File: src/rtl/instr_fetch_decode_if.sv
// instr_fetch_decode_if: IRAM read port plus decoded-instruction handoff to execute.
interface instr_fetch_decode_if;
    logic [1:0] Control;
    logic [15:0] InstrAddr;
    logic [15:0] InstrIn;
    logic exec_ready;
    logic zero_flag;
    logic instr_valid;
    logic [3:0] opcode;
    logic [4:0] op_a;
    logic [4:0] op_b;
    logic [15:0] imm;
    logic [15:0] pc;
    logic halted;
    logic addr_err;
    modport master (
        output Control, InstrAddr, instr_valid, opcode, op_a, op_b, imm, pc, halted, addr_err,
        input InstrIn, exec_ready, zero_flag
    );
    modport slave (
        input Control, InstrAddr, instr_valid, opcode, op_a, op_b, imm, pc, halted, addr_err,
        output InstrIn, exec_ready, zero_flag
    );
endinterface

File: src/rtl/instr_fetch_decode.sv
// instr_fetch_decode: fetches one- and two-word instructions from IRAM, resolves JMPZ locally
// and hands every other executable instruction to the execute stage with a valid/ready handshake.
module instr_fetch_decode #(
    parameter logic [15:0] START_ADDR = 16'd0,
    parameter logic [15:0] ADDR_LIMIT = 16'd64
) (
    input logic clock,
    input logic resetn,
    input logic start,
    instr_fetch_decode_if.master bus
);
    typedef enum logic [2:0] {IDLE, FETCH, WAIT, FETCH_IMM, WAIT_IMM, ISSUE, HALT} state_t;
    state_t state, next;
    logic [15:0] pc_r, imm_r, fa;
    logic [13:0] ir;
    logic [3:0] rd_op;
    logic halted_r, err_r, over, jmpz, rd, valid;
    // The immediate word sits right after its opcode word; the PC only moves on retirement.
    assign fa = (state == FETCH_IMM) ? pc_r + 16'd1 : pc_r;
    assign over = fa >= ADDR_LIMIT;
    assign jmpz = ir[13:10] == 4'd15;
    assign rd_op = bus.InstrIn[15:12];
    assign rd = (state == FETCH || state == FETCH_IMM) && !over;
    assign valid = state == ISSUE && !jmpz;
    always_ff @(posedge clock or negedge resetn)
        if (!resetn) state <= IDLE;
        else state <= next;
    always_comb begin
        next = state;
        case (state)
            IDLE: next = start ? FETCH : IDLE;
            FETCH: next = over ? HALT : WAIT;
            FETCH_IMM: next = over ? HALT : WAIT_IMM;
            WAIT: next = rd_op == 4'd0 ? FETCH : rd_op == 4'd1 ? HALT :
                         (rd_op == 4'd4 || rd_op == 4'd15) ? FETCH_IMM : ISSUE;
            WAIT_IMM: next = ISSUE;
            ISSUE: next = bus.exec_ready ? FETCH : ISSUE;
            default: next = HALT;
        endcase
    end
    always_ff @(posedge clock or negedge resetn) begin
        if (!resetn) begin
            pc_r <= START_ADDR;
            ir <= '0;
            imm_r <= '0;
            halted_r <= 1'b0;
            err_r <= 1'b0;
        end else begin
            if (state == IDLE && start) pc_r <= START_ADDR;
            if ((state == FETCH || state == FETCH_IMM) && over) err_r <= 1'b1;
            if (state == WAIT) begin
                ir <= bus.InstrIn[15:2];
                imm_r <= '0;
                if (rd_op == 4'd0) pc_r <= pc_r + 16'd1;
                if (rd_op == 4'd1) halted_r <= 1'b1;
            end
            if (state == WAIT_IMM) imm_r <= bus.InstrIn;
            // JMPZ waits for execute to drain so zero_flag reflects every older instruction.
            if (state == ISSUE && bus.exec_ready)
                pc_r <= jmpz ? (bus.zero_flag ? pc_r + 16'd2 : imm_r)
                             : pc_r + (ir[13:10] == 4'd4 ? 16'd2 : 16'd1);
        end
    end
    always_comb begin
        bus.Control = {1'b0, rd};
        bus.InstrAddr = rd ? fa : 16'd0;
        bus.instr_valid = valid;
        bus.opcode = ir[13:10];
        bus.op_a = ir[9:5];
        bus.op_b = ir[4:0];
        bus.imm = imm_r;
        bus.pc = valid ? pc_r : 16'd0;
        bus.halted = halted_r;
        bus.addr_err = err_r;
    end
endmodule

File: src/flat_wrapper.sv
// flat-port wrapper written by rule: the top's interface ports become plain ports
module instr_fetch_decode_flat 
#(
    parameter logic [15:0] START_ADDR = 16'd0,
    parameter logic [15:0] ADDR_LIMIT = 16'd64
)
  (clock, resetn, start, bus_Control, bus_InstrAddr, bus_instr_valid, bus_opcode, bus_op_a, bus_op_b, bus_imm, bus_pc, bus_halted, bus_addr_err, bus_InstrIn, bus_exec_ready, bus_zero_flag);
  instr_fetch_decode_if bus_i ();
  input logic clock;
  input logic resetn;
  input logic start;
  output wire logic [$bits(bus_i.Control)-1:0] bus_Control;
  output wire logic [$bits(bus_i.InstrAddr)-1:0] bus_InstrAddr;
  output wire logic [$bits(bus_i.instr_valid)-1:0] bus_instr_valid;
  output wire logic [$bits(bus_i.opcode)-1:0] bus_opcode;
  output wire logic [$bits(bus_i.op_a)-1:0] bus_op_a;
  output wire logic [$bits(bus_i.op_b)-1:0] bus_op_b;
  output wire logic [$bits(bus_i.imm)-1:0] bus_imm;
  output wire logic [$bits(bus_i.pc)-1:0] bus_pc;
  output wire logic [$bits(bus_i.halted)-1:0] bus_halted;
  output wire logic [$bits(bus_i.addr_err)-1:0] bus_addr_err;
  input wire logic [$bits(bus_i.InstrIn)-1:0] bus_InstrIn;
  input wire logic [$bits(bus_i.exec_ready)-1:0] bus_exec_ready;
  input wire logic [$bits(bus_i.zero_flag)-1:0] bus_zero_flag;
  assign bus_Control = bus_i.Control;
  assign bus_InstrAddr = bus_i.InstrAddr;
  assign bus_instr_valid = bus_i.instr_valid;
  assign bus_opcode = bus_i.opcode;
  assign bus_op_a = bus_i.op_a;
  assign bus_op_b = bus_i.op_b;
  assign bus_imm = bus_i.imm;
  assign bus_pc = bus_i.pc;
  assign bus_halted = bus_i.halted;
  assign bus_addr_err = bus_i.addr_err;
  assign bus_i.InstrIn = bus_InstrIn;
  assign bus_i.exec_ready = bus_exec_ready;
  assign bus_i.zero_flag = bus_zero_flag;
  instr_fetch_decode #(.START_ADDR(START_ADDR), .ADDR_LIMIT(ADDR_LIMIT)) u_core (.clock(clock), .resetn(resetn), .start(start), .bus(bus_i));
endmodule
File: config.mk
export PLATFORM = ihp-sg13g2
export DESIGN_NAME = instr_fetch_decode_flat
export DESIGN_NICKNAME = d
export VERILOG_FILES = /design/src/rtl/instr_fetch_decode_if.sv /design/src/rtl/instr_fetch_decode.sv /design/src/flat_wrapper.sv
export SDC_FILE = /design/constraint.sdc
export NUM_CORES = 1
export LEC_CHECK = 0
export BUFFER_PORTS_ARGS = -buffer_cell sg13g2_buf_2
export CAP_MARGIN = 20
export CORE_MARGIN = 25
export CORE_UTILIZATION = 51
export CTS_CLUSTER_SIZE = 5
export DETAILED_ROUTE_END_ITERATION = 8
export GPL_TIMING_DRIVEN = 1
export PLACE_DENSITY_LB_ADDON = 0.25
export SKIP_CTS_REPAIR_TIMING = 1
export SLEW_MARGIN = 20
export SYNTH_ARGS = -nofsm -noshare
export SYNTH_HDL_FRONTEND = slang
export SYNTH_SLANG_ARGS = --single-unit
File: constraint.sdc
create_clock -name clock -period 1.18 [get_ports clock]
set_input_delay 0 -clock clock [delete_from_list [all_inputs] [get_ports clock]]
set_output_delay 0 -clock clock [all_outputs]
set_load 0.02 [all_outputs]
* After elaboration in Yosys (flattened, before gate mapping)
Index checks and enable logic that the tools add are counted.
Widths: inputs -> output; s select.
** Cells by class
- $lt $le $gt $ge :: 1
- Reductions and logical operators :: 13
- Divide/modulo/power cells :: 0
- Bitwise gates (word level) :: 0
- Mux-type cells :: 20
- Equal/unequal tests :: 10
- $mul :: 0
- $add $sub $neg :: 3
- Shifts and indexed selects :: 0
** Operator list (count)
- $mux 16 :: 11
- $pmux 3 s6 :: 1
- $add 16x1->16 const B :: 1
- $add 16x16->16 :: 1
- $add 16x2->16 const B :: 1
- $ge 16x7->1 const B :: 1
- $mux 3 :: 5
- $eq 4x3->1 const B :: 2
- $eq 4x4->1 const B :: 2
- $eq 3x2->1 const B :: 2
- $eq 3x3->1 const B :: 2
- $logic_and 1x1->1 :: 5
- $eq 4x1->1 const B :: 1
- $logic_not 4->1 :: 1
- $mux 2 :: 2
- $eq 3x1->1 const B :: 1
- $logic_not 3->1 :: 1
- $logic_not 1->1 :: 2
- $logic_or 1x1->1 :: 2
- $reduce_and 2->1 :: 1
- $reduce_bool 2->1 :: 1
- $mux 1 :: 1
** Storage, ports and cells
- Output and inout bits :: 67
- Register bits after elaboration :: 51
- RAM bits :: 0
- Memory bits (read-only) :: 0
- Input port bits :: 21
- Bits in latches :: 0
- Logic and storage cells :: 53
- Memories :: 0

* Longest topological paths before layout
- Depth after elaboration :: 6
- Mapped depth :: 11
- Mapped depth without buffers :: 6

* Worst setup path after synthesis
Ideal clock, no wire load.
- Path type :: register -> output
- From :: register u_core.pc_r[3]
- To :: output bus_InstrAddr[0]
- Data arrival time :: 1.338 ns
- Setup slack :: -0.158 ns
- Stages on the path, launching flop included :: 11
- Buffers on the path :: 4
- Data required time :: 1.180 ns
- Cell sequence :: dfrbpq_1 buf_8 nand4_1 buf_4 nor3_2 nand4_1 a221oi_1 buf_4 buf_16 nand3_1 a21oi_1
** Between the ends
- Longest elaborated chain between the ends :: 6
** RTL lines
- from (decl) :: RTL line instr_fetch_decode.sv:14 : logic [15:0] pc_r, imm_r, fa;
- from (signal assigned) :: RTL line instr_fetch_decode.sv:54 : if (rd_op == 4'd0) pc_r <= pc_r + 16'd1;
- from (signal assigned) :: RTL line instr_fetch_decode.sv:60 : pc_r <= jmpz ? (bus.zero_flag ? pc_r + 16'd2 : imm_r)
- $add 16x1->16 :: RTL line instr_fetch_decode.sv:19 : assign fa = (state == FETCH_IMM) ? pc_r + 16'd1 : pc_r;
- $mux 16 (*) :: RTL line instr_fetch_decode.sv:19
- $ge 16x7->1 (*) :: RTL line instr_fetch_decode.sv:20 : assign over = fa >= ADDR_LIMIT;
- $logic_not 1->1 (*) :: RTL line instr_fetch_decode.sv:23 : assign rd = (state == FETCH || state == FETCH_IMM) && !over;
- $logic_and 1x1->1 (*) :: RTL line instr_fetch_decode.sv:23
- $mux 16 (*) :: RTL line instr_fetch_decode.sv:66 : bus.InstrAddr = rd ? fa : 16'd0;
- to (decl) :: RTL line flat_wrapper.sv:13 : output wire logic [$bits(bus_i.InstrAddr)-1:0] bus_InstrAddr;
Mark *: on every way between the ends. The rest lies on a longest branch, timed or not.

* Worst setup path after layout
- From :: register u_core.pc_r[3]
- To :: output bus_InstrAddr[4]
** Between the ends
- Longest elaborated chain between the ends :: 6
** RTL lines (RTL line)
- $add 16x1->16 :: instr_fetch_decode.sv:19
- $mux 16 (*) :: instr_fetch_decode.sv:19
- $ge 16x7->1 :: instr_fetch_decode.sv:20
- $logic_not 1->1 :: instr_fetch_decode.sv:23
- $logic_and 1x1->1 :: instr_fetch_decode.sv:23
- $mux 16 (*) :: instr_fetch_decode.sv:66
Marks and branches as above.

==> impl_metrics.env <==
export IMPL_detail_route_wirelength_microns=18500
export IMPL_synth_largest_area_cell="dfrbpq_1"
export IMPL_std_cell_rows=30
export IMPL_grt_setup_unrepaired="true"
export IMPL_run_status="finished with violations"
export IMPL_insertion_delay_ns=0.24
export IMPL_timing_critical_path_slowest_stage_cell="dfrbpq_2"
export IMPL_cts_num_sinks=51
export IMPL_finish_net_count=708
export IMPL_worst_endpoint_required_ns=1.18
export IMPL_final_layout_size_suffix_gt1_share_pct=26.4
export IMPL_antenna_cells=0
export IMPL_timing_final_ws_setup_ns=-0.468
export IMPL_worst_slew_pin_transition_ns=0.228
export IMPL_min_delay_path_class="in -> reg"
export IMPL_grt_start_max_net_pins=9
export IMPL_firstDrtPassIters=4
export IMPL_post_detailed_route_wirelength_per_cell_microns=26.7
export IMPL_critPathMaxFanout=4
export IMPL_globalRoute_totalOverflow=0
export IMPL_power_leakage_nw=310
export IMPL_drt_drc_violations_left=0
export IMPL_post_drt_via_cell_ratio=6.27
export IMPL_global_route_wire_length_before_repair_microns=27000
export IMPL_placedInstanceArea_sq_um=8190
export IMPL_cts_buffer_depth=2
export IMPL_finalInstanceArea_sq_um=8970
export IMPL_synthesis_area_sq_um=6740
export IMPL_fmax_ghz=0.607
export IMPL_finalMaxSlewViolations=0
export IMPL_ys_warnings_count=1
export IMPL_h_tree_depth=3
export IMPL_failed_checks="setup timing"
export IMPL_die_height_microns=165
export IMPL_timing_critical_path_cells="nand4_1 -> buf_2 -> nor3_2 -> nand4_1 -> a221oi_1 -> buf_2 -> buf_2 -> nand4_1 -> nand3_1 -> buf_2"
export IMPL_synth_ff_latch_count=51
export IMPL_kind_of_start_point_of_the_critical_path="register"
export IMPL_pwr_density_cell_nw_per_um2=357
export IMPL_total_grt_usage_pct=8.74
export IMPL_timing_clock_skew_ns=0.0138
export IMPL_die_width_microns=165
export IMPL_antenna_nets_post_route=0
export IMPL_synth_top_cell_area_share_pct=37.1
export IMPL_die_outline_area_sq_um=27200
export IMPL_drv_fanout=0
export IMPL_fin_total_pwr_w=0.00320
export IMPL_gp_congestion=0.537
export IMPL_post_route_min_period_ns=1.65
export IMPL_tapCellCount=0
export IMPL_finalHoldViolCount=0
export IMPL_synth_main_ff_cell="dfrbpq_1"
export IMPL_crit_path_max_incr_delay_ns=0.20
export IMPL_io_buffer_count=76
export IMPL_worst_ir_drop_vdd_uv=17500
export IMPL_clock_root_buffer="buf_4"
export IMPL_max_cap_violations=0
export IMPL_place_detailed_hpwl_microns=14300
export IMPL_setup_worst_path_end_class="primary output"
export IMPL_vias=4339
export IMPL_cts_tree="built"
export IMPL_timing_critical_path_arrival_ns=1.65
export IMPL_initial_core_util_pct=52.0
export IMPL_worst_setup_hold_path_clk_slew_ns=0.06
export IMPL_post_synthesis_sequential_area_ratio_pct=37.1
export IMPL_syn_avg_cell_area_sq_um=14.2
export IMPL_setup_violations_final=22
export IMPL_slew_headroom_pct=90.9
export IMPL_yosysUniqueCellTypes=34
export IMPL_cts_inserted_buffers=9
export IMPL_syn_inst=475
export IMPL_syn_to_final_growth_pct=33.1
export IMPL_dr_first_iter_drc_count=354
export IMPL_first_global_vias=4164
export IMPL_largest_cells_by_area_after_synthesis="dfrbpq_1, mux2_1, o21ai_1"
export IMPL_antenna_found_initial=0
export IMPL_top_level_ports=88
export IMPL_core_area_sq_um=13000
export IMPL_period_share_pct=140
export IMPL_timing_setup_critical_path_class="reg -> out"
export IMPL_cpMostUsedCell="buf_2"
-- per-stage QoR --
stage / std cells / utilization [%] / setup slack [ns] / hold slack [ns] / setup TNS (ns)
after floorplan: 485 / - / -0.0892 / 0.0970 / -0.749
after global placement: 648 / 63.2 / -0.168 / 0.195 / -2.53
after detailed placement: 648 / 63.2 / -0.225 / 0.199 / -3.64
after CTS: 664 / 64.6 / -0.512 / -0.0544 / -7.49
after global routing: 692 / 69.2 / -0.567 / 0.0694 / -8.57
final: 692 / 69.2 / -0.468 / 0.0774 / -5.33
-- state kept, by name (all words and copies together), names as in the netlist --
name,flops
u_core.bus.halted,1
u_core.bus.addr_err,1
u_core.bus.imm,16
u_core.state,3
u_core.ir,14
u_core.pc_r,16
-- worst max-delay path: cells and delay by family (launching register included) --
kind | cells | cell delay (ns)
simple gates | 5 | 0.58
buf+inv | 4 | 0.46
flops | 1 | 0.20
compound gates | 1 | 0.17
-- cell families after synthesis --
logic type | synth area share (%)
compound gates | 16.8
xor+xnor | 1.94
buf+inv | 12.2
flops | 37.1
mux | 5.92
other cells | 0.108
simple gates | 26.0
-- worst paths after layout --
check,slack [ns],depth (start not counted),startpoint,to
max,-0.47,10,u_core.pc_r[3]$_DFF_PN0_,bus_InstrAddr[4]
min,0.08,3,bus_InstrIn[14],u_core.ir[12]$_DFFE_PN0P_
max in group asynchronous,0.39,4,resetn,u_core.bus.imm[12]$_DFFE_PN0P_
min reg2reg,0.30,2,u_core.bus.halted$_DFFE_PN0P_,u_core.bus.halted$_DFFE_PN0P_
min in group asynchronous,0.35,2,resetn,u_core.ir[12]$_DFFE_PN0P_
max reg2reg,-0.24,9,u_core.pc_r[3]$_DFF_PN0_,u_core.state[1]$_DFF_PN0_
-- layout make-up --
cell class	count	area (sq um)
fillers	639	3990
multi-input cells	332	3550
clock inverters	5	27.2
clock buffers	11	145
inverters	27	147
tie cells	11	79.8
repair buffers	255	2500
flip-flops and latches	51	2520
-- synth_stat cells, types with 2 or more instances --
master and count:
buf_4 10, a21o_1 11, nand4_1 16, nor4_1 4, o21ai_1 36, nand2b_1 8, a221oi_1 8, nor2_1 27
mux2_1 22, or4_1 2, buf_1 39, buf_2 9, a21oi_1 32, nor3_1 25, nand2_1 22, inv_1 27
and4_1 2, and3_1 7, buf_8 5, xor2_1 4, or2_1 9, nor2b_1 7, nand3_1 28, nand3b_1 2
and2_1 27, xnor2_1 5, a22oi_1 24, dfrbpq_1 51
-- cells in the final DEF, fill, tap and decap left out, types with 2 or more instances in the layout --
| master | n |
|---|---|
| buf_8 | 16 |
| dfrbpq_1 | 40 |
| and2_1 | 27 |
| and3_1 | 5 |
| or4_1 | 2 |
| a21o_1 | 11 |
| nand3b_1 | 2 |
| and4_1 | 2 |
| nor4_1 | 2 |
| nor2b_2 | 3 |
| buf_2 | 110 |
| dlygate4sd3_1 | 14 |
| o21ai_1 | 36 |
| nand4_1 | 16 |
| buf_1 | 109 |
| mux2_1 | 22 |
| xnor2_1 | 5 |
| a21oi_2 | 5 |
| nand2b_1 | 8 |
| a22oi_1 | 24 |
| xor2_1 | 4 |
| nor2b_1 | 4 |
| nor2_1 | 22 |
| nor3_1 | 17 |
| buf_4 | 17 |
| nand3_1 | 28 |
| nand2_1 | 21 |
| nor3_2 | 9 |
| and3_2 | 2 |
| inv_1 | 32 |
| a21oi_1 | 27 |
| or2_1 | 9 |
| nor2_2 | 6 |
| dfrbpq_2 | 11 |
| a221oi_1 | 8 |
| nor4_2 | 3 |
| tielo | 11 |
-- power by group --
part	total [W]	switching [W]	internal, W
logic	0.000158	0.0000908	0.0000674
clock network	0.000732	0.000418	0.000314
registers	0.00231	0.000000650	0.00231
-- per-layer routing --
metal / up-vias / share of wire, % / wire (microns) / GRT usage (%)
Metal5: - / 0.065 / 12 / 0
Metal4: 2 / 6.9 / 1280 / 0.0508
Metal3: 233 / 44 / 8090 / 14.0
Metal2: 2003 / 49 / 9090 / 21.8
Metal1: 2101 / - / - / -
Power figures use the tool's default switching activity.
